This run uses the ASAP7 PDK with modified .lib files. The gates' delay, capacitance and power values were changed, so the results differ from those of the original ASAP7. The other PDK files (.lef, .gds, wire RC) are unchanged.

==> config.mk <==
export PLATFORM = asap7
export DESIGN_NAME = shift_register_universal_flat
export DESIGN_NICKNAME = d
export VERILOG_FILES = /design/src/rtl/shift_register_universal_if.sv /design/src/rtl/shift_register_universal.sv /design/src/flat_wrapper.sv
export SDC_FILE = /design/constraint.sdc
export NUM_CORES = 1
export LEC_CHECK = 0
export ABC_AREA = 0
export BC_NLDM_LIB_FILES = /design/modified/asap7sc7p5t_AO_RVT_FF_nldm_211120.lib /design/modified/asap7sc7p5t_INVBUF_RVT_FF_nldm_220122.lib /design/modified/asap7sc7p5t_OA_RVT_FF_nldm_211120.lib /design/modified/asap7sc7p5t_SIMPLE_RVT_FF_nldm_211120.lib /design/modified/asap7sc7p5t_SEQ_RVT_FF_nldm_220123.lib
export BUFFER_PORTS_ARGS = -buffer_cell BUFx3_ASAP7_75t_R
export CAP_MARGIN = 20
export CORE_MARGIN = 0.75
export CORE_UTILIZATION = 40
export CORNER = BC
export DETAILED_ROUTE_END_ITERATION = 8
export PLACE_DENSITY = 0.66
export SYNTH_ARGS = -nofsm -noshare
export SYNTH_HDL_FRONTEND = slang
export SYNTH_SLANG_ARGS = --single-unit
export TNS_END_PERCENT = 10
==> constraint.sdc <==
# times in ps, capacitances in fF
create_clock -name clk -period 220 [get_ports clk]
set_clock_uncertainty 5 [all_clocks]
set_input_delay 11 -clock clk [delete_from_list [all_inputs] [get_ports clk]]
set_output_delay 11 -clock clk [all_outputs]
set_load 1 [all_outputs]
==> src/rtl/shift_register_universal_if.sv <==
// Bus bundle for the universal shift register: operation controls, burst handshake
// and register outputs. The master drives the controls and the slave is the register.
interface shift_register_universal_if #(
  parameter int WIDTH = 8,
  parameter int CNT_W = 4
);
  logic             en;
  logic [2:0]       mode;
  logic [WIDTH-1:0] load_data;
  logic             sin_l;
  logic             sin_r;
  logic [CNT_W-1:0] count;
  logic             start;
  logic [WIDTH-1:0] out;
  logic             sout_l;
  logic             sout_r;
  logic             busy;
  logic             done;

  modport master (
    output en, mode, load_data, sin_l, sin_r, count, start,
    input  out, sout_l, sout_r, busy, done
  );

  modport slave (
    input  en, mode, load_data, sin_l, sin_r, count, start,
    output out, sout_l, sout_r, busy, done
  );
endinterface

==> src/rtl/shift_register_universal.sv <==
// N-bit universal shift register with direct single-step operations and a counted
// burst engine (start/busy/done) that repeats a latched shift or rotate mode.
module shift_register_universal #(
  parameter int WIDTH = 8,
  parameter int CNT_W = 4
) (
  input logic                   clk,
  input logic                   rst,
  shift_register_universal_if.slave bus
);

  localparam logic [2:0] M_HOLD = 3'b000;
  localparam logic [2:0] M_SHL  = 3'b001;
  localparam logic [2:0] M_SHR  = 3'b010;
  localparam logic [2:0] M_ROL  = 3'b011;
  localparam logic [2:0] M_ROR  = 3'b100;
  localparam logic [2:0] M_ASR  = 3'b101;
  localparam logic [2:0] M_LOAD = 3'b110;

  typedef enum logic {IDLE, BUSY} state_t;

  state_t           state, state_nxt;
  logic [2:0]       mode_q;
  logic [CNT_W-1:0] rem_q;
  logic [WIDTH-1:0] data_q, data_nxt;
  logic             sout_l_q, sout_r_q, sl_nxt, sr_nxt;
  logic             done_q, done_nxt;
  logic             do_op, latch;
  logic [2:0]       op_mode;

  function automatic logic is_burst_mode(input logic [2:0] m);
    return (m == M_SHL) || (m == M_SHR) || (m == M_ROL) || (m == M_ROR) || (m == M_ASR);
  endfunction

  function automatic logic [WIDTH-1:0] asr1(input logic [WIDTH-1:0] v);
    logic signed [WIDTH-1:0] s;
    s = $signed(v);
    return $unsigned(s >>> 1);
  endfunction

  // State register plus burst bookkeeping
  always_ff @(posedge clk) begin
    if (rst) begin
      state  <= IDLE;
      done_q <= 1'b0;
      mode_q <= M_HOLD;
      rem_q  <= '0;
    end else begin
      state  <= state_nxt;
      done_q <= done_nxt;
      if (latch) begin
        mode_q <= bus.mode;
        rem_q  <= bus.count;
      end else if (state == BUSY && do_op) begin
        rem_q  <= rem_q - CNT_W'(1);
      end
    end
  end

  // Next-state: decides whether an operation happens this edge and which mode it uses
  always_comb begin
    state_nxt = state;
    done_nxt  = 1'b0;
    do_op     = 1'b0;
    latch     = 1'b0;
    op_mode   = bus.mode;
    case (state)
      IDLE: begin
        if (bus.start) begin
          if (bus.count != '0 && is_burst_mode(bus.mode)) begin
            state_nxt = BUSY;
            latch     = 1'b1;
          end else begin
            done_nxt  = 1'b1;
          end
        end else if (bus.en) begin
          do_op = 1'b1;
        end
      end
      BUSY: begin
        op_mode = mode_q;
        if (bus.en) begin
          do_op = 1'b1;
          if (rem_q == CNT_W'(1)) begin
            state_nxt = IDLE;
            done_nxt  = 1'b1;
          end
        end
      end
      default: state_nxt = IDLE;
    endcase
  end

  // Datapath next value; serial-out bits only move on the ops that shift past them
  always_comb begin
    data_nxt = data_q;
    sl_nxt   = sout_l_q;
    sr_nxt   = sout_r_q;
    if (do_op) begin
      case (op_mode)
        M_SHL: begin data_nxt = {data_q[WIDTH-2:0], bus.sin_r};     sl_nxt = data_q[WIDTH-1]; end
        M_SHR: begin data_nxt = {bus.sin_l, data_q[WIDTH-1:1]};     sr_nxt = data_q[0];       end
        M_ROL: begin data_nxt = {data_q[WIDTH-2:0], data_q[WIDTH-1]}; sl_nxt = data_q[WIDTH-1]; end
        M_ROR: begin data_nxt = {data_q[0], data_q[WIDTH-1:1]};     sr_nxt = data_q[0];       end
        M_ASR: begin data_nxt = asr1(data_q);                       sr_nxt = data_q[0];       end
        M_LOAD: data_nxt = bus.load_data;
        default: data_nxt = data_q;
      endcase
    end
  end

  always_ff @(posedge clk) begin
    if (rst) begin
      data_q   <= '0;
      sout_l_q <= 1'b0;
      sout_r_q <= 1'b0;
    end else begin
      data_q   <= data_nxt;
      sout_l_q <= sl_nxt;
      sout_r_q <= sr_nxt;
    end
  end

  assign bus.out    = data_q;
  assign bus.sout_l = sout_l_q;
  assign bus.sout_r = sout_r_q;
  assign bus.busy   = (state == BUSY);
  assign bus.done   = done_q;

endmodule

==> src/flat_wrapper.sv <==
// flat-port wrapper written by rule: the top's interface ports become plain ports
module shift_register_universal_flat 
#(
  parameter int WIDTH = 8,
  parameter int CNT_W = 4
)
  (clk, rst, bus_en, bus_mode, bus_load_data, bus_sin_l, bus_sin_r, bus_count, bus_start, bus_out, bus_sout_l, bus_sout_r, bus_busy, bus_done);
  shift_register_universal_if #(.WIDTH(WIDTH), .CNT_W(CNT_W)) bus_i ();
  input logic clk;
  input logic rst;
  input wire logic [$bits(bus_i.en)-1:0] bus_en;
  input wire logic [$bits(bus_i.mode)-1:0] bus_mode;
  input wire logic [$bits(bus_i.load_data)-1:0] bus_load_data;
  input wire logic [$bits(bus_i.sin_l)-1:0] bus_sin_l;
  input wire logic [$bits(bus_i.sin_r)-1:0] bus_sin_r;
  input wire logic [$bits(bus_i.count)-1:0] bus_count;
  input wire logic [$bits(bus_i.start)-1:0] bus_start;
  output wire logic [$bits(bus_i.out)-1:0] bus_out;
  output wire logic [$bits(bus_i.sout_l)-1:0] bus_sout_l;
  output wire logic [$bits(bus_i.sout_r)-1:0] bus_sout_r;
  output wire logic [$bits(bus_i.busy)-1:0] bus_busy;
  output wire logic [$bits(bus_i.done)-1:0] bus_done;
  assign bus_i.en = bus_en;
  assign bus_i.mode = bus_mode;
  assign bus_i.load_data = bus_load_data;
  assign bus_i.sin_l = bus_sin_l;
  assign bus_i.sin_r = bus_sin_r;
  assign bus_i.count = bus_count;
  assign bus_i.start = bus_start;
  assign bus_out = bus_i.out;
  assign bus_sout_l = bus_i.sout_l;
  assign bus_sout_r = bus_i.sout_r;
  assign bus_busy = bus_i.busy;
  assign bus_done = bus_i.done;
  shift_register_universal #(.WIDTH(WIDTH), .CNT_W(CNT_W)) u_core (.clk(clk), .rst(rst), .bus(bus_i));
endmodule
==> asap7_excerpts/config.mk <==
# From asap7/config.mk (excerpt)
# A value set with ?= is a default, which the design's own settings replace.
export DONT_USE_CELLS          = *x1p*_ASAP7* *xp*_ASAP7*
export DONT_USE_CELLS          += SDF* ICG*
export PLACE_DENSITY ?= 0.60
export MIN_ROUTING_LAYER       ?= M2
export MIN_CLK_ROUTING_LAYER   ?= M4
export MAX_ROUTING_LAYER       ?= M7
==> asap7_excerpts/tech.lef <==
# From asap7/lef/asap7_tech_1x_201209.lef (excerpt)
LAYER M1
  TYPE ROUTING ;
  DIRECTION VERTICAL ;
  PITCH 0.036 ;
  WIDTH 0.018 ;
END M1
LAYER M2
  TYPE ROUTING ;
  DIRECTION HORIZONTAL ;
  WIDTH 0.018 ;
  PITCH 0.045 0.036 ;
END M2
LAYER M3
  TYPE ROUTING ;
  DIRECTION VERTICAL ;
  PITCH 0.036 ;
  WIDTH 0.018 ;
END M3
LAYER M4
  TYPE ROUTING ;
  DIRECTION HORIZONTAL ;
  PITCH 0.048 ;
  WIDTH 0.024 ;
END M4
LAYER M5
  TYPE ROUTING ;
  DIRECTION VERTICAL ;
  PITCH 0.048 ;
  WIDTH 0.024 ;
END M5
LAYER M6
  TYPE ROUTING ;
  DIRECTION HORIZONTAL ;
  PITCH 0.064 ;
  WIDTH 0.032 ;
END M6
LAYER M7
  TYPE ROUTING ;
  DIRECTION VERTICAL ;
  PITCH 0.064 ;
  WIDTH 0.032 ;
  TYPE ROUTING ;
  DIRECTION VERTICAL ;
END M7
# From asap7/lef/asap7sc7p5t_28_R_1x_220121a.lef (excerpt)
SITE asap7sc7p5t
  CLASS CORE ;
  SIZE 0.054 BY 0.270 ;
END asap7sc7p5t
==> asap7_excerpts/setRC.tcl <==
# From asap7/setRC.tcl (excerpt)
# kohm/um and fF/um, for estimates until the routed wires are extracted.
set_layer_rc -layer M2 -resistance 4.62311E-02 -capacitance 1.84542E-01
set_layer_rc -layer M3 -resistance 3.63251E-02 -capacitance 1.53955E-01
set_layer_rc -layer M4 -resistance 2.03083E-02 -capacitance 1.89434E-01
set_layer_rc -layer M5 -resistance 1.93005E-02 -capacitance 1.71593E-01
set_layer_rc -layer M6 -resistance 1.18619E-02 -capacitance 1.76146E-01
set_layer_rc -layer M7 -resistance 1.25311E-02 -capacitance 1.47030E-01
set_wire_rc -signal -resistance 3.23151E-02 -capacitance 1.73323E-01
set_wire_rc -clock -resistance 5.13971E-02 -capacitance 1.44549E-01
==> asap7_excerpts/modified/cells.lib <==
/* modified .lib (not the original values) */
/* Excerpt of the modified library that the flow read. Cells: for some kinds of gate, the type with
   the most total area after synthesis of run 1. It also covers part of the worst setup path after
   layout of run 1. Delay tables are given for some arcs of that path, cut to the rows and columns
   near its slews and loads. Of an arc's conditions, only those that set its delay on the path are
   kept. Further tables are examples, with their first few index points only. All files have the
   units and conditions of the first. Everything else is left out. */
/* /design/modified/asap7sc7p5t_AO_RVT_FF_nldm_211120.lib (modified) */
library (asap7sc7p5t_AO_RVT_FF_nldm_211120) {
  delay_model : table_lookup;
  capacitive_load_unit (1,ff);
  leakage_power_unit : "1pW";
  time_unit : "1ps";
  voltage_unit : "1V";
  input_threshold_pct_fall : 50;
  input_threshold_pct_rise : 50;
  nom_voltage : 0.77;
  output_threshold_pct_fall : 50;
  output_threshold_pct_rise : 50;
  slew_lower_threshold_pct_fall : 10;
  slew_lower_threshold_pct_rise : 10;
  slew_upper_threshold_pct_fall : 90;
  slew_upper_threshold_pct_rise : 90;
  lu_table_template (delay_template_7x7_x1) {
    variable_1 : input_net_transition;
    variable_2 : total_output_net_capacitance;
  }
  cell (AO222x2_ASAP7_75t_R) {
    area : 0.17496;
    leakage_power () {
      value : 311.613;
    }
    pin (Y) {
      direction : output;
      function : "(A1 * A2) + (B1 * B2) + (C1 * C2)";
      max_capacitance : 92.16;
      timing () {
        related_pin : "B1";
        timing_sense : positive_unate;
        timing_type : combinational;
        when : "(A1 * !A2 * B2 * !C1 * !C2)";
        cell_rise (delay_template_7x7_x1) {
          index_1 ("5, 10, 20, 40");
          index_2 ("1.44, 2.88, 5.76");
          values ( \
            "20.7398, 23.7574, 28.8072", \
            "22.2416, 25.263, 30.3017", \
            "25.5774, 28.5894, 33.6212", \
            "30.8525, 33.9024, 39.021" \
          );
        }
      }
    }
    pin (A1) {
      direction : input;
      capacitance : 0.636489;
    }
    pin (A2) {
      direction : input;
      capacitance : 0.60099;
    }
    pin (B1) {
      direction : input;
      capacitance : 0.6325;
    }
    pin (B2) {
      direction : input;
      capacitance : 0.584231;
    }
    pin (C1) {
      direction : input;
      capacitance : 0.678458;
    }
    pin (C2) {
      direction : input;
      capacitance : 0.633727;
    }
  }
}
/* /design/modified/asap7sc7p5t_INVBUF_RVT_FF_nldm_220122.lib (modified) */
library (asap7sc7p5t_INVBUF_RVT_FF_nldm_211120) {
  lu_table_template (delay_template_7x7_x1) {
    variable_1 : input_net_transition;
    variable_2 : total_output_net_capacitance;
  }
  cell (BUFx12f_ASAP7_75t_R) {
    area : 0.26244;
    leakage_power () {
      value : 944.567;
    }
    pin (Y) {
      direction : output;
      function : "A";
      max_capacitance : 368.64;
    }
    pin (A) {
      direction : input;
      capacitance : 2.62777;
    }
  }
  cell (BUFx6f_ASAP7_75t_R) {
    area : 0.1458;
    pin (Y) {
      direction : output;
      function : "A";
      max_capacitance : 184.32;
      timing () {
        related_pin : "A";
        timing_sense : positive_unate;
        timing_type : combinational;
        cell_fall (delay_template_7x7_x1) {
          index_1 ("5, 10, 20");
          index_2 ("2.88, 5.76, 11.52");
          values ( \
            "9.79616, 11.1661, 13.4683", \
            "11.2267, 12.5866, 14.9058", \
            "13.8101, 15.1911, 17.4678" \
          );
        }
      }
    }
    pin (A) {
      direction : input;
      capacitance : 1.34649;
    }
  }
  cell (INVx11_ASAP7_75t_R) {
    area : 0.18954;
    pin (Y) {
      direction : output;
      function : "!A";
      max_capacitance : 368.64;
      timing () {
        related_pin : "A";
        timing_sense : negative_unate;
        timing_type : combinational;
        cell_rise (delay_template_7x7_x1) {
          index_1 ("5, 10");
          index_2 ("5.76, 11.52, 23.04");
          values ( \
            "5.34004, 6.99941, 10.1616", \
            "6.66828, 8.65306, 11.9119" \
          );
        }
      }
    }
    pin (A) {
      direction : input;
      capacitance : 8.15935;
    }
  }
  cell (INVx1_ASAP7_75t_R) {
    area : 0.04374;
    leakage_power () {
      value : 77.9527;
    }
    pin (Y) {
      direction : output;
      function : "!A";
      max_capacitance : 46.08;
    }
    pin (A) {
      direction : input;
      capacitance : 0.793111;
    }
  }
}
/* /design/modified/asap7sc7p5t_OA_RVT_FF_nldm_211120.lib (modified) */
library (asap7sc7p5t_OA_RVT_FF_nldm_211120) {
  lu_table_template (delay_template_7x7_x1) {
    variable_1 : input_net_transition;
    variable_2 : total_output_net_capacitance;
  }
  power_lut_template (power_template_7x7_x1) {
    variable_1 : input_transition_time;
    variable_2 : total_output_net_capacitance;
  }
  cell (OA211x2_ASAP7_75t_R) {
    area : 0.11664;
    leakage_power () {
      value : 205.457;
    }
    pin (Y) {
      direction : output;
      function : "(A1 * B * C) + (A2 * B * C)";
      max_capacitance : 92.16;
      timing () {
        related_pin : "A2";
        timing_sense : positive_unate;
        timing_type : combinational;
        cell_rise (delay_template_7x7_x1) {
          index_1 ("5, 10");
          index_2 ("1.44, 2.88, 5.76");
          values ( \
            "21.1804, 24.4341, 29.7739", \
            "22.5264, 25.7305, 31.083" \
          );
        }
      }
      internal_power () {
        related_pin : "C";
        when : "(!A1 * A2 * B)";
        rise_power (power_template_7x7_x1) {
          index_1 ("5, 10, 20");
          index_2 ("1.44, 2.88");
          values ( \
            "0.14996, 0.15388", \
            "0.148569, 0.152357", \
            "0.146843, 0.150043" \
          );
        }
      }
    }
    pin (A1) {
      direction : input;
      capacitance : 0.535754;
    }
    pin (A2) {
      direction : input;
      capacitance : 0.564715;
    }
    pin (B) {
      direction : input;
      capacitance : 0.432647;
    }
    pin (C) {
      direction : input;
      capacitance : 0.442788;
    }
  }
}
/* /design/modified/asap7sc7p5t_SIMPLE_RVT_FF_nldm_211120.lib (modified) */
library (asap7sc7p5t_SIMPLE_RVT_FF_nldm_250407) {
  lu_table_template (delay_template_7x7) {
    variable_1 : input_net_transition;
    variable_2 : total_output_net_capacitance;
  }
  power_lut_template (power_template_7x7) {
    variable_1 : input_transition_time;
    variable_2 : total_output_net_capacitance;
  }
  cell (AND2x2_ASAP7_75t_R) {
    area : 0.08748;
    cell_leakage_power : 195.574;
    leakage_power () {
      value : 195.574;
    }
    pin (Y) {
      direction : output;
      function : "(A * B)";
      max_capacitance : 92.16;
    }
    pin (A) {
      direction : input;
      capacitance : 0.774772;
    }
    pin (B) {
      direction : input;
      capacitance : 0.790505;
    }
  }
  cell (AND4x1_ASAP7_75t_R) {
    area : 0.10206;
    pin (Y) {
      direction : output;
      function : "(A * B * C * D)";
      max_capacitance : 46.08;
      timing () {
        related_pin : "A";
        timing_sense : positive_unate;
        timing_type : combinational;
        cell_rise (delay_template_7x7) {
          index_1 ("10, 20");
          index_2 ("0.72, 1.44, 2.88, 5.76");
          values ( \
            "28.8744, 32.9985, 39.9073, 51.9203", \
            "32.5798, 36.6852, 43.5731, 55.598" \
          );
        }
      }
    }
    pin (A) {
      direction : input;
      capacitance : 0.900898;
    }
    pin (B) {
      direction : input;
      capacitance : 0.840987;
    }
    pin (C) {
      direction : input;
      capacitance : 0.838592;
    }
    pin (D) {
      direction : input;
      capacitance : 0.863177;
    }
  }
  cell (NAND2x1_ASAP7_75t_R) {
    area : 0.08748;
    cell_leakage_power : 87.6274;
    leakage_power () {
      value : 87.6274;
    }
    pin (Y) {
      direction : output;
      function : "(!A) + (!B)";
      max_capacitance : 46.08;
      timing () {
        related_pin : "A";
        timing_sense : negative_unate;
        timing_type : combinational;
        cell_rise (delay_template_7x7) {
          index_1 ("5, 10");
          index_2 ("0.72, 1.44");
          values ( \
            "6.04885, 7.61062", \
            "7.3273, 8.8984" \
          );
        }
      }
      internal_power () {
        related_pin : "B";
        rise_power (power_template_7x7) {
          index_1 ("5, 10, 20");
          index_2 ("0.72, 1.44");
          values ( \
            "0.181294, 0.198213", \
            "0.165351, 0.18003", \
            "0.159715, 0.168496" \
          );
        }
      }
    }
    pin (A) {
      direction : input;
      capacitance : 1.40267;
    }
    pin (B) {
      direction : input;
      capacitance : 1.40471;
    }
  }
  cell (NOR2x1_ASAP7_75t_R) {
    area : 0.08748;
    cell_leakage_power : 59.6348;
    leakage_power () {
      value : 59.6348;
    }
    pin (Y) {
      direction : output;
      function : "(!A * !B)";
      max_capacitance : 46.08;
      timing () {
        related_pin : "A";
        timing_sense : negative_unate;
        timing_type : combinational;
        cell_rise (delay_template_7x7) {
          index_1 ("5, 10, 20");
          index_2 ("0.72, 1.44, 2.88");
          values ( \
            "9.19834, 11.7593, 16.7682", \
            "10.8506, 13.4933, 18.5272", \
            "12.9791, 16.13, 21.7235" \
          );
        }
      }
    }
    pin (A) {
      direction : input;
      capacitance : 1.56879;
    }
    pin (B) {
      direction : input;
      capacitance : 1.59003;
    }
  }
  cell (OR2x6_ASAP7_75t_R) {
    area : 0.17496;
    cell_leakage_power : 548.252;
    leakage_power () {
      value : 548.252;
    }
    pin (Y) {
      direction : output;
      function : "(A) + (B)";
      max_capacitance : 184.32;
      timing () {
        related_pin : "A";
        timing_sense : positive_unate;
        timing_type : combinational;
        cell_rise (delay_template_7x7) {
          index_1 ("5, 10");
          index_2 ("2.88, 5.76, 11.52");
          values ( \
            "20.051, 22.6101, 26.9087", \
            "22.1548, 24.7082, 29.0117" \
          );
        }
      }
    }
    pin (A) {
      direction : input;
      capacitance : 1.61379;
    }
    pin (B) {
      direction : input;
      capacitance : 1.6069;
    }
  }
  cell (XNOR2x2_ASAP7_75t_R) {
    area : 0.16038;
    cell_leakage_power : 179.063;
    leakage_power () {
      value : 179.063;
    }
    pin (Y) {
      direction : output;
      function : "(A * B) + (!A * !B)";
      max_capacitance : 92.16;
      timing () {
        related_pin : "A";
        timing_sense : non_unate;
        timing_type : combinational;
        cell_rise (delay_template_7x7) {
          index_1 ("5, 10");
          index_2 ("1.44, 2.88");
          values ( \
            "22.1868, 24.6129", \
            "23.423, 25.8549" \
          );
        }
      }
    }
    pin (A) {
      direction : input;
      capacitance : 1.41773;
    }
    pin (B) {
      direction : input;
      capacitance : 1.32879;
    }
  }
}
/* /design/modified/asap7sc7p5t_SEQ_RVT_FF_nldm_220123.lib (modified) */
library (asap7sc7p5t_SEQ_RVT_FF_nldm_220123) {
  lu_table_template (delay_template_7x7) {
    variable_1 : input_net_transition;
    variable_2 : total_output_net_capacitance;
  }
  power_lut_template (passive_power_template_7x1) {
    variable_1 : input_transition_time;
  }
  cell (DFFHQNx1_ASAP7_75t_R) {
    area : 0.2916;
    leakage_power () {
      value : 223.033;
    }
    pin (QN) {
      direction : output;
      function : "IQN";
      max_capacitance : 46.08;
      timing () {
        related_pin : "CLK";
        timing_sense : non_unate;
        timing_type : rising_edge;
        cell_fall (delay_template_7x7) {
          index_1 ("20, 40");
          index_2 ("0.72, 1.44");
          values ( \
            "40.8363, 44.8371", \
            "45.2404, 49.2288" \
          );
        }
      }
    }
    pin (CLK) {
      direction : input;
      capacitance : 0.490689;
      internal_power () {
        when : "(!D * !QN)";
        fall_power (passive_power_template_7x1) {
          index_1 ("5, 10, 20");
          values ( \
            "0.445262, 0.441668, 0.438469" \
          );
        }
      }
    }
    pin (D) {
      direction : input;
      capacitance : 0.584069;
    }
    ff (IQN,IQNN) {
      clocked_on : "CLK";
      next_state : "!D";
    }
  }
}
(results with the modified .lib)
# == Word level (Yosys, flattened, before mapping) ==
# Cells that the tools add are included.
# totals
regBits,19
# classes
add_sub_neg,1
eq_ne,12
muxes,18
n_bitwise,2
reduce_logical,16
# ops
cell,count
8-bit one-hot mux with 6 select lines,1
3-bit equality test (second input constant),5
3-bit by 2-bit equality test with 1-bit output (second input constant),4
1-bit 2-to-1 mux,11
4-bit 2-to-1 mux,2
3-bit by 1-bit equality test with 1-bit output (second input constant),2
1-bit one-hot mux with 2 select lines,3
2-bit AND reduction,3
6-bit nonzero test,1
5-bit nonzero test,1
4-bit by 1-bit equality test with 1-bit output (second input constant),1
1-bit logical OR,4
4-bit nonzero test,1
4-bit by 1-bit subtractor with 4-bit output (second input constant),1
3-bit 2-to-1 mux,1
3-bit AND reduction,1
3-bit OR reduction,1
1-bit logical AND,2
1-bit inverter,2
2-bit nonzero test,1
2-bit OR reduction,1

# == Logic depth before layout (Yosys ltp) ==
# Gate-level depths: netlist of run 1.
# depth
ltp_word,10
mapped_depth,9

# == Least setup slack after synthesis of run 1 ==
# OpenSTA, ideal clock, no wires.
# synth_path
path_type,reg-to-reg
startpoint,reg u_core.state (netlist: u_core.bus.busy)
endpoint,reg u_core.data_q[3] (netlist: u_core.bus.out[3])
setup_ps,12.3
arrival_time_ps,215.4
setup_slack_ps,-12.7
stages_incl_launch_ff,10
path_buffers,3
synth_period_minus_slack_ps,232.7
path_cell_list,DFFHQNx1 > BUFx12f > INVx11 > OR2x6 > AND4x1 > AO221x1 > BUFx6f > BUFx12f > NAND2x1 > OA211x2
# synth_via
elab_chain_len,4
elab_cells_between_ends,12
classes_between,eq/ne: 6; mux: 3; bitwise: 1; reduce/logical: 2
# synth_rtl
element,line,rtl
from (decl),shift_register_universal.sv:22,"state_t state, state_nxt;"
from (signal assigned),shift_register_universal.sv:49,state <= state_nxt;
3-bit 2-to-1 mux,shift_register_universal.sv:67,case (state)
"3-bit by 1-bit equality test with 1-bit output, or another cell as far along",shift_register_universal.sv:100,case (op_mode)
6-bit nonzero test (no source line),-,
2-bit AND reduction (no source line),-,
to (signal assigned),shift_register_universal.sv:118,data_q <= data_nxt;
to (decl),shift_register_universal.sv:25,"logic [WIDTH-1:0] data_q, data_nxt;"
# Several ways; a longest one is shown, not always the timed one.
# A chain may end at the register's enable or synchronous reset.

# == Final worst setup path of run 1 ==
# layout_path
startpoint,reg u_core.state (netlist: u_core.bus.busy)
endpoint,reg u_core.data_q[6] (netlist: u_core.bus.out[6])
# The elaborated chain is that of the path after synthesis.

# == Cells and area after synthesis of run 1, for the excerpt's cell types ==
# synth_cell_usage
cell,count,area_um2
DFFHQNx1,19,5.540
NAND2x1,24,2.100
OA211x2,13,1.516
AND2x2,14,1.225
AO222x2,6,1.050
INVx1,16,0.700
BUFx12f,2,0.525
NOR2x1,5,0.437
OR2x6,2,0.350
AND4x1,3,0.306
INVx11,1,0.190
XNOR2x2,1,0.160
BUFx6f,1,0.146
other types (18),34,3.864
all cells,141,18.108

# == Worst setup path after layout of run 1, arc by arc ==
# Extracted parasitics: loads include the wires, and delays are computed at the effective capacitance, not at the whole load.
# layout_path_start
path_type,reg-to-reg
launch_clk_at_ps,28.3
# layout_arcs
cell,arc,edge_in_out,input_wire_delay_ps,input_transition_ps,fanout,output_load_fF,cell_delay_ps
DFFHQNx1,CLK->QN,rise->fall,0.0,21.1,1,1.36,44.6
BUFx6f,A->Y,fall->fall,0.1,18.8,2,8.94,16.0
INVx11,A->Y,fall->rise,0.3,9.9,6,7.77,7.2
OR2x6,A->Y,rise->rise,0.4,8.6,5,5.48,23.6
AND4x1,A->Y,rise->rise,0.6,14.2,2,2.63,40.1
AND2x4,A->Y,rise->rise,0.3,31.7,7,5.30,28.8
AO222x2,B1->Y,rise->rise,0.6,18.2,1,0.67,23.4
OA211x2,A2->Y,rise->rise,0.1,8.5,1,0.75,20.6
# layout_path_end
arrival_time_ps,235.0
required_time_ps,235.9
setup_slack_ps,0.9

(results with the modified .lib)
==> flow_metrics.env, run 1 <==
export IMPL_status="complete, no violations"
export IMPL_r2r_cells=7
export IMPL_crit_family="simple AND/OR/NAND/NOR gates"
export IMPL_min_period_over_period_pct=99.6
export IMPL_netlist_area_leader_share_pct=30.6
export IMPL_yosys_warnings=1
export IMPL_min_period_ps=219
export IMPL_rows=24
export IMPL_first_global_vias=1429
export IMPL_setup_viol=0
export IMPL_crit_path_start="u_core.bus.busy"
export IMPL_hp_class="in2reg"
export IMPL_crit_required_ps=236
export IMPL_power_mw=0.323
export IMPL_routed_wl_um=359
export IMPL_worstPathCellList="BUFx6f -> INVx11 -> OR2x6 -> AND4x1 -> AND2x4 -> AO222x2 -> OA211x2"
export IMPL_seqPwrFrac_pct=31.4
export IMPL_dp_hpwl_um=291
export IMPL_cp_slowest_cell="DFFHQNx1"
export IMPL_grt_setup_unrepaired="yes"
export IMPL_synthMostInstantiatedCell="NAND2x1"
export IMPL_tns_ps=0
export IMPL_grt_overflow=0
export IMPL_netlist_instances=141
export IMPL_ys_ff_latch=19
export IMPL_placeableCoreArea_sq_um=43.4
export IMPL_ys_types=31
export IMPL_path_class="reg2reg"
export IMPL_power_density_nw_per_um2=13400
export IMPL_swShare_pct=42.3
export IMPL_cp_end_kind="flip-flop"
export IMPL_cp_num_cells=7
export IMPL_ys_flop_type="DFFHQNx1"
export IMPL_numCtsBuffers=3
export IMPL_ir_drop_mv=2.66
export IMPL_nets=217
export IMPL_syn_to_final_growth_pct=32.9
export IMPL_routed_via_density=6.05
export IMPL_worstSetupStartpointType="flip-flop"
export IMPL_r2r_end="u_core.bus.out[6]"
export IMPL_ant_nets=0
export IMPL_cp_max_fo=7
export IMPL_synth_area_sq_um=18.1
export IMPL_start_util_pct=41.7
export IMPL_cellLeakagePower_nw=29.3
export IMPL_slew_viol_final=0
export IMPL_cp_num_buf_inv=2
export IMPL_clkPwrFrac_pct=18.7
export IMPL_ys_top_cells_by_area="DFFHQNx1 (31%), NAND2x1 (12%), OA211x2 (8.4%), AND2x2 (6.8%), AO222x2 (5.8%)"
export IMPL_maxCapViolations=0
export IMPL_slowest_delay_ps=45
export IMPL_synthesis_nets=162
export IMPL_clkTransAtPathRegs_ps=21
export IMPL_avgSynthCellArea_sq_um=0.128
export IMPL_hold_violations=0
export IMPL_post_cts_setup_buffer_count=0
export IMPL_fmax_mhz=4560
export IMPL_worst_pin_slew_ps=75.6
export IMPL_routabilityCongestion=0.544
export IMPL_drt_pass1_iter_count=3
export IMPL_yosys_top_cells_count="NAND2x1 (24), DFFHQNx1 (19), INVx1 (16), AND2x2 (14), OA211x2 (13)"
export IMPL_relSlewSlack_pct=76.4
export IMPL_dieArea_sq_um=67.7
export IMPL_cts_tree="built"
export IMPL_seq_area_frac_synth_pct=30.6
export IMPL_post_route_drc_count=0
export IMPL_vias=1471
export IMPL_drive_gt1_share_pct=53.8
export IMPL_rr_startpoint="u_core.bus.busy"
export IMPL_insertion_delay_ps=29
export IMPL_grt_max_degree=18
export IMPL_reg2reg_slack_ps=0.9
export IMPL_crit_end="u_core.bus.out[6]"
export IMPL_synth_top_area_cell="DFFHQNx1"
export IMPL_clock_path_buffers=2
export IMPL_drt_initial_drc_count=10
export IMPL_grt_pass1_wl_um=602
export IMPL_intPower_mw=0.187
export IMPL_final_util_pct=55.4
export IMPL_numClockSinks=19
export IMPL_pin_count=33
export IMPL_root_buffer="BUFx2"
export IMPL_dieHeight_um=8.23
export IMPL_power_switching_mw=0.137
export IMPL_port_buffers=32
export IMPL_ys_async_sr_fraction_pct=0
export IMPL_die_w_um=8.23
export IMPL_diodes=0
export IMPL_comb_power_share_pct=49.9
export IMPL_timing_hold_ws_ps=1.12
export IMPL_grt_use_total_pct=6.99
export IMPL_worstPathArrival_ps=235
export IMPL_wire_per_inst_um=1.48
export IMPL_htree_levels=1
==> cells by family (layout without fill, tap and decap cells) <==
logic type	Yosys count	count (layout)	share of synthesized area [%]
xor gates and xnor gates	2	2	1.77
and+or+nand+nor	58	58	29.8
DFF	19	19	30.6
buffers and inverters	22	76	9.50
AOI/OAI and AO/OA	40	40	28.3
==> sequential cells by signal (all words and copies together) (netlist names) <==
register / count
u_core.rem_q: 4
u_core.bus.busy: 1
u_core.bus.sout_l: 1
u_core.bus.out: 8
u_core.bus.sout_r: 1
u_core.bus.done: 1
u_core.mode_q: 3
==> tightest hold or removal path: stages <==
cell	delay, ps
BUFx3	9
NAND2x1	6
OA21x2	15
NOR2x1	8
==> timing repair <==
action / CTS / global route
resized for setup: 2 / 2
pin swaps: 2 / 4
hold buffers: 6 / 0
setup endpoints to repair: 8 / 10
endpoints found under the hold margin: 5 / 0
==> layout make-up <==
| cell class | count | area (sq um) |
|---|---|---|
| Fill cell | 238 | 19.3 |
| Multi-Input combinational cell | 100 | 11.1 |
| Sequential cell | 19 | 5.54 |
| Timing Repair Buffer | 55 | 4.90 |
| Tap cell | 48 | 1.40 |
| Inverter | 17 | 0.889 |
| Clock buffer | 3 | 0.219 |
| Clock inverter | 1 | 0.0583 |
==> cells in the final DEF, fill, tap and decap left out, drive strengths merged, types with 4 or more instances in the layout <==
master,instances
BUF,58
DFFHQN,19
AND2,15
AO221,4
NOR2,5
AO21,7
OA211,13
AO222,6
NAND2,24
AND3,4
INV,18
==> how the worst min path moves through the flow <==
stage	startpoint	endpoint	slack [ps]	cells past startpoint
after floorplan	rst	u_core.rem_q[1]	-0.03	1
after global placement	rst	u_core.rem_q[1]	12	2
after detailed placement	rst	u_core.rem_q[1]	13	2
after CTS	bus_count[3]	u_core.rem_q[3]	1	4
after global routing	bus_count[3]	u_core.rem_q[3]	0.9	4
final	bus_count[3]	u_core.rem_q[3]	1	4
==> stage by stage <==
| stage | instance area (sq um) | worst slack, ps | cells |
|---|---|---|---|
| global route | 24.1 | -5.24 | 243 |
| finish | 24.1 | 0.939 | 243 |
| floorplan | 18.1 | -7.09 | 141 |
| detailed placement | 23.2 | -7.02 | 233 |
| CTS | 24.0 | -0.370 | 243 |
| global placement | 23.2 | -5.29 | 233 |
==> routing by layer <==
metal | GRT usage [%] | vias up | routed length, um | share of wire [%]
M1 | - | 612 | - | -
M2 | 14.4 | 768 | 136 | 38
M3 | 14.7 | 80 | 176 | 49
M4 | 3.20 | 11 | 39 | 11
M5 | 1.30 | 0 | 7 | 1.9
M6 | 0 | 0 | 0 | 0
M7 | 0 | - | 0 | 0
==> power by group through the flow <==
stage / Combinational [mW] / Sequential (mW) / Clock, mW
6_report: 0.161 / 0.102 / 0.0605
5_1_grt: 0.170 / 0.102 / 0.0661
4_1_cts: 0.161 / 0.102 / 0.0618
3_5_place_dp: 0.157 / 0.105 / 0
3_3_place_gp: 0.156 / 0.105 / 0
2_1_floorplan: 0.114 / 0.105 / 0
(Power assumes the default switching activity.)
==> run 2: changes to the inputs <==
Settings changed: CORE_UTILIZATION 40 to 45, PLACE_DENSITY 0.66 to 0.72.
(results with the modified .lib)
==> run 2 against run 1 <==
The run now ends with negative setup slack unresolved. Sequential share of layout area fell by 0.083 points. Count of clock-buffer cells in the layout did not move. Utilization rose by 6.1 points. Die area fell by 9.1%. Fmax fell by 1.5%. Via count rose by 0.82%. Total power rose by 0.50%. Cell count fell by 0.41%. Critical path depth did not move. Register-to-register slack got worse by 3 ps. Critical path type unchanged.
==> flow_metrics.env, run 2 (synthesized netlist as in run 1, its figures left out) <==
export IMPL_cp_end_kind="flip-flop"
export IMPL_slowest_delay_ps=46
export IMPL_status="finished, violations left"
export IMPL_violations="negative setup slack"
export IMPL_relSlewSlack_pct=76.2
export IMPL_reg2reg_slack_ps=-2
export IMPL_wl_m4_um=27
export IMPL_first_global_vias=1492
export IMPL_placeableCoreArea_sq_um=39.2
export IMPL_rows=23
export IMPL_worstPathArrival_ps=238
export IMPL_numClockSinks=19
export IMPL_htree_levels=1
export IMPL_final_common_cell="BUFx3"
export IMPL_grt_max_degree=18
export IMPL_worstPathCellList="BUFx6f -> INVx11 -> OR2x6 -> AND4x1 -> AND2x4 -> AO221x1 -> OA211x2"
export IMPL_dp_hpwl_um=293
export IMPL_worstSetupStartpointType="flip-flop"
export IMPL_ant_nets=0
export IMPL_dieHeight_um=7.84
export IMPL_ir_drop_mv=4.23
export IMPL_largest_register_ffs=8
export IMPL_fin_area_sq_um=24.1
export IMPL_crit_required_ps=236
export IMPL_wl_m3_um=183
export IMPL_port_buffers=32
export IMPL_clkTransAtPathRegs_ps=21
export IMPL_die_w_um=7.84
export IMPL_cp_slowest_cell="DFFHQNx1"
export IMPL_slew_viol_final=0
export IMPL_root_buffer="BUFx2"
export IMPL_drive_gt1_share_pct=53.6
export IMPL_drt_pass1_iter_count=2
export IMPL_hp_class="in2reg"
export IMPL_maxCapViolations=0
export IMPL_cp_max_fo=7
export IMPL_start_util_pct=46.2
export IMPL_grt_overflow=0
export IMPL_cellLeakagePower_nw=29.6
export IMPL_hold_violations=0
export IMPL_power_density_nw_per_um2=13500
export IMPL_grt_use_total_pct=7.74
export IMPL_diodes=0
export IMPL_dp_worst_setup_slack_ps=-7.86
export IMPL_routabilityCongestion=0.518
export IMPL_setup_viol=5
export IMPL_numCtsBuffers=3
export IMPL_nets=218
export IMPL_insertion_delay_ps=28
export IMPL_syn_to_final_growth_pct=33.3
export IMPL_wire_per_inst_um=1.49
export IMPL_cts_tree="built"
export IMPL_place_area_sq_um=23.3
export IMPL_grt_pass1_wl_um=600
export IMPL_vias=1483
export IMPL_grt_setup_unrepaired="yes"
export IMPL_post_cts_setup_buffer_count=0
export IMPL_min_period_ps=222
export IMPL_routedLengthm2_um=134
export IMPL_path_class="reg2reg"
export IMPL_routed_wl_um=361
export IMPL_routed_via_density=6.13
export IMPL_final_cell_mix="BUFx3 (45), NAND2x1 (24), DFFHQNx1 (19), INVx1 (16), OA211x2 (13)"
export IMPL_worst_pin_slew_ps=76.2
export IMPL_pin_count=33
export IMPL_dieArea_sq_um=61.5
export IMPL_drt_initial_drc_count=25
export IMPL_min_period_over_period_pct=101
export IMPL_setup_ws_ps=-2.35
export IMPL_post_route_drc_count=0
export IMPL_fmax_mhz=4500
export IMPL_clock_path_buffers=2
-- run 2: changes by cell type in the layout (fill, tap and decap cells not counted), sizes merged --
cell  previous run  this run
BUF             58        59
-- run 2: routing by layer --
| metal | track usage, % | share of wire [%] | up-vias |
|---|---|---|---|
| M7 | 0 | 0 | - |
| M6 | 0 | 0 | 0 |
| M5 | 2.73 | 4.4 | 0 |
| M4 | 2.10 | 7.5 | 17 |
| M3 | 17.2 | 51 | 78 |
| M2 | 15.4 | 37 | 774 |
| M1 | - | - | 614 |
-- run 2: final timing paths --
check | cells past startpoint | end | startpoint
setup / recovery | 7 | u_core.bus.out[0] | u_core.bus.busy
hold / removal | 4 | u_core.rem_q[3] | bus_count[3]
setup reg to reg | 7 | u_core.bus.out[0] | u_core.bus.busy
hold reg to reg | 2 | u_core.bus.out[4] | u_core.bus.out[4]
-- run 2: where the power goes --
part / switching, mW / internal, mW
sequential: 0.0108 / 0.0907
clock: 0.0426 / 0.0178
combinational: 0.0833 / 0.0798
total: 0.137 / 0.188
-- run 2: timing repair --
item / CTS / global route
endpoints found under the setup margin: 8 / 10
hold buffers: 6 / 0
pin swaps: 5 / 3
gates resized for setup: 2 / 1
hold endpoints to repair: 5 / 0
-- run 2: worst max-delay path: cells and delay by family (launching register included) --
kind,cells,cell delay [ps]
AO/OA/AOI/OAI,2,44
buffers and inverters,2,24
flip-flops,1,46
AND/OR/NAND/NOR,3,93
-- run 2: final cells by class --
class	instances	area, sq um
clock buffer	3	0.219
clock inverter	1	0.0583
fill	226	15.1
inverter	17	0.889
multi-input combinational	100	11.0
sequential	19	5.54
tap	46	1.34
timing repair buffer	56	5.10
-- run 2: through the flow --
stage / cells / TNS [ps] / utilization [%] / total power, mW / hold slack, ps
floorplan: 141 / -53.3 / - / 0.220 / -0.0320
global placement: 232 / -32.7 / 59.5 / 0.262 / 11.8
detailed placement: 232 / -61.1 / 59.5 / 0.264 / 12.3
CTS: 242 / -2.35 / 61.4 / 0.326 / 0.713
global route: 242 / -45.4 / 61.5 / 0.338 / 0.510
finish: 242 / -5.67 / 61.5 / 0.325 / 1.54
==> run 3: changes to the inputs <==
Settings changed: ABC_AREA 0 to not set, BUFFER_PORTS_ARGS -buffer_cell BUFx3_ASAP7_75t_R to -buffer_cell BUFx2_ASAP7_75t_R, PLACE_DENSITY 0.72 to 0.7.
Clock period 220 ps to 210 ps, I/O delays scaled along.
(results with the modified .lib)
==> run 3 against run 2 <==
The flow still finishes with violations (negative setup slack). Die area is the same. Worst setup slack worse by 8.5 ps. Count of clock-buffer cells in the layout rose by 1. Clock power grew 7.8%. Total power up 5.3%. Cell count is 2.9% higher. Wire length increased by 2.2%. Critical endpoint is now u_core.bus.out[2]. Largest power group unchanged.
==> flow_metrics.env, run 3 (synthesized netlist as in run 1, its figures left out) <==
export IMPL_grt_pass1_wl_um=599
export IMPL_fin_area_sq_um=24.2
export IMPL_routed_wl_um=369
export IMPL_cp_end_kind="flip-flop"
export IMPL_crit_family="compound AO/OA/AOI/OAI gates"
export IMPL_place_area_sq_um=23.3
export IMPL_status="finished, violations left"
export IMPL_post_route_drc_count=0
export IMPL_relSlewSlack_pct=76.4
export IMPL_fmax_mhz=4530
export IMPL_setup_ws_ps=-10.8
export IMPL_slew_viol_final=0
export IMPL_min_period_over_period_pct=105
export IMPL_worstPathArrival_ps=244
export IMPL_final_util_pct=61.6
export IMPL_wl_m4_um=29
export IMPL_numCtsBuffers=3
export IMPL_clkTransAtPathRegs_ps=19
export IMPL_worst_pin_slew_ps=75.5
export IMPL_grt_use_total_pct=7.71
export IMPL_cp_max_fo=8
export IMPL_placeableCoreArea_sq_um=39.2
export IMPL_drt_initial_drc_count=31
export IMPL_dieHeight_um=7.84
export IMPL_largest_register_ffs=8
export IMPL_min_period_ps=221
export IMPL_cellLeakagePower_nw=28.9
export IMPL_crit_required_ps=233
export IMPL_rows=23
export IMPL_path_common_cell="BUFx6f"
export IMPL_routedLengthm2_um=140
export IMPL_vias=1511
export IMPL_dp_worst_setup_slack_ps=-17.8
export IMPL_cp_num_buf_inv=3
export IMPL_routed_via_density=6.07
export IMPL_clock_path_buffers=2
export IMPL_insertion_delay_ps=29
export IMPL_slowest_delay_ps=47
export IMPL_setup_viol=10
export IMPL_drive_gt1_share_pct=55.2
export IMPL_start_util_pct=46.2
export IMPL_worstSetupStartpointType="flip-flop"
export IMPL_power_density_nw_per_um2=14100
export IMPL_nets=225
export IMPL_diodes=0
export IMPL_port_buffers=32
export IMPL_grt_overflow=0
export IMPL_routabilityCongestion=0.514
export IMPL_ant_nets=0
export IMPL_cts_tree="built"
export IMPL_ir_drop_mv=4.24
export IMPL_numClockSinks=19
export IMPL_worstPathCellList="BUFx6f -> INVx11 -> OR2x6 -> BUFx6f -> AND2x4 -> AO21x2 -> AO222x2 -> OA211x2"
export IMPL_nFillCells=211
export IMPL_grt_max_degree=18
export IMPL_path_class="reg2reg"
export IMPL_htree_levels=1
export IMPL_wire_per_inst_um=1.48
export IMPL_violations="negative setup slack"
export IMPL_final_common_cell="BUFx2"
export IMPL_hp_class="in2reg"
export IMPL_hold_violations=0
export IMPL_syn_to_final_growth_pct=33.6
export IMPL_root_buffer="BUFx2"
export IMPL_grt_setup_unrepaired="yes"
export IMPL_wl_m3_um=186
export IMPL_die_w_um=7.84
export IMPL_dp_hpwl_um=304
export IMPL_maxCapViolations=0
export IMPL_final_cell_mix="BUFx2 (42), NAND2x1 (24), BUFx3 (21), DFFHQNx1 (19), INVx1 (16)"
export IMPL_pin_count=33
export IMPL_first_global_vias=1506
export IMPL_drt_pass1_iter_count=3
export IMPL_cp_slowest_cell="DFFHQNx1"
export IMPL_dieArea_sq_um=61.5
==> run 3: changes by cell type in the layout (fill, tap and decap cells not counted) <==
cell    previous run  this run
BUFx2              9        42
BUFx6f             5         4
INVx2              1         0
AND2x4             3         2
BUFx3             45        21
AND2x2            12        13
==> run 3: cell type report <==
type / count / area [sq um] / area share (%)
timing repair buffer: 63 / 5.19 / 21.5
tap: 46 / 1.34 / 5.55
sequential: 19 / 5.54 / 22.9
clock buffer: 4 / 0.292 / 1.21
inverter: 17 / 0.889 / 3.68
multi-input combinational: 100 / 10.9 / 45.2
==> run 3: per-layer routing <==
layer	up-vias	track usage (%)	share of wire, %
M4	21	2.24	7.9
M5	0	2.36	3.5
M3	66	16.7	50
M2	796	15.9	38
M6	0	0	0
M1	628	-	-
M7	-	0	0
==> run 3: path summary, 6_finish.rpt <==
check,start,slack (ps),endpoint,cells after the start
setup / recovery,u_core.bus.busy,-11,u_core.bus.out[2],8
hold / removal,bus_count[3],3,u_core.rem_q[3],4
setup reg to reg,u_core.bus.busy,-11,u_core.bus.out[2],8
hold reg to reg,u_core.bus.out[4],58,u_core.bus.out[4],2
==> run 3: worst register-to-register path: stages (launching register included) <==
cell	delay, ps
DFFHQNx1	47
BUFx6f	16
INVx11	8
OR2x6	28
BUFx6f	12
AND2x4	19
AO21x2	27
AO222x2	36
OA211x2	25
==> run 3: metrics by stage <==
step | hold slack [ps] | total power, mW | setup TNS (ps) | cells
floorplan | -0.532 | 0.230 | -139 | 141
global placement | 14.4 | 0.273 | -121 | 238
detailed placement | 14.5 | 0.276 | -158 | 238
CTS | 0.384 | 0.339 | -67.5 | 246
global route | 3.17 | 0.356 | -140 | 249
finish | 3.37 | 0.342 | -83.0 | 249
==> run 3: report_power, final <==
part | internal [mW] | leakage [nW] | switching (mW)
Combinational | 0.0824 | 24.0 | 0.0883
Clock | 0.0225 | 0.315 | 0.0426
Sequential | 0.0951 | 4.57 | 0.0112
Total | 0.200 | 28.9 | 0.142
==> run 3: what timing repair did <==
item	CTS	global route
pin swaps	1	12
hold buffers	4	2
setup buffers	0	1
setup endpoints to repair	11	11
gates resized for setup	2	0
hold endpoints to repair	4	2
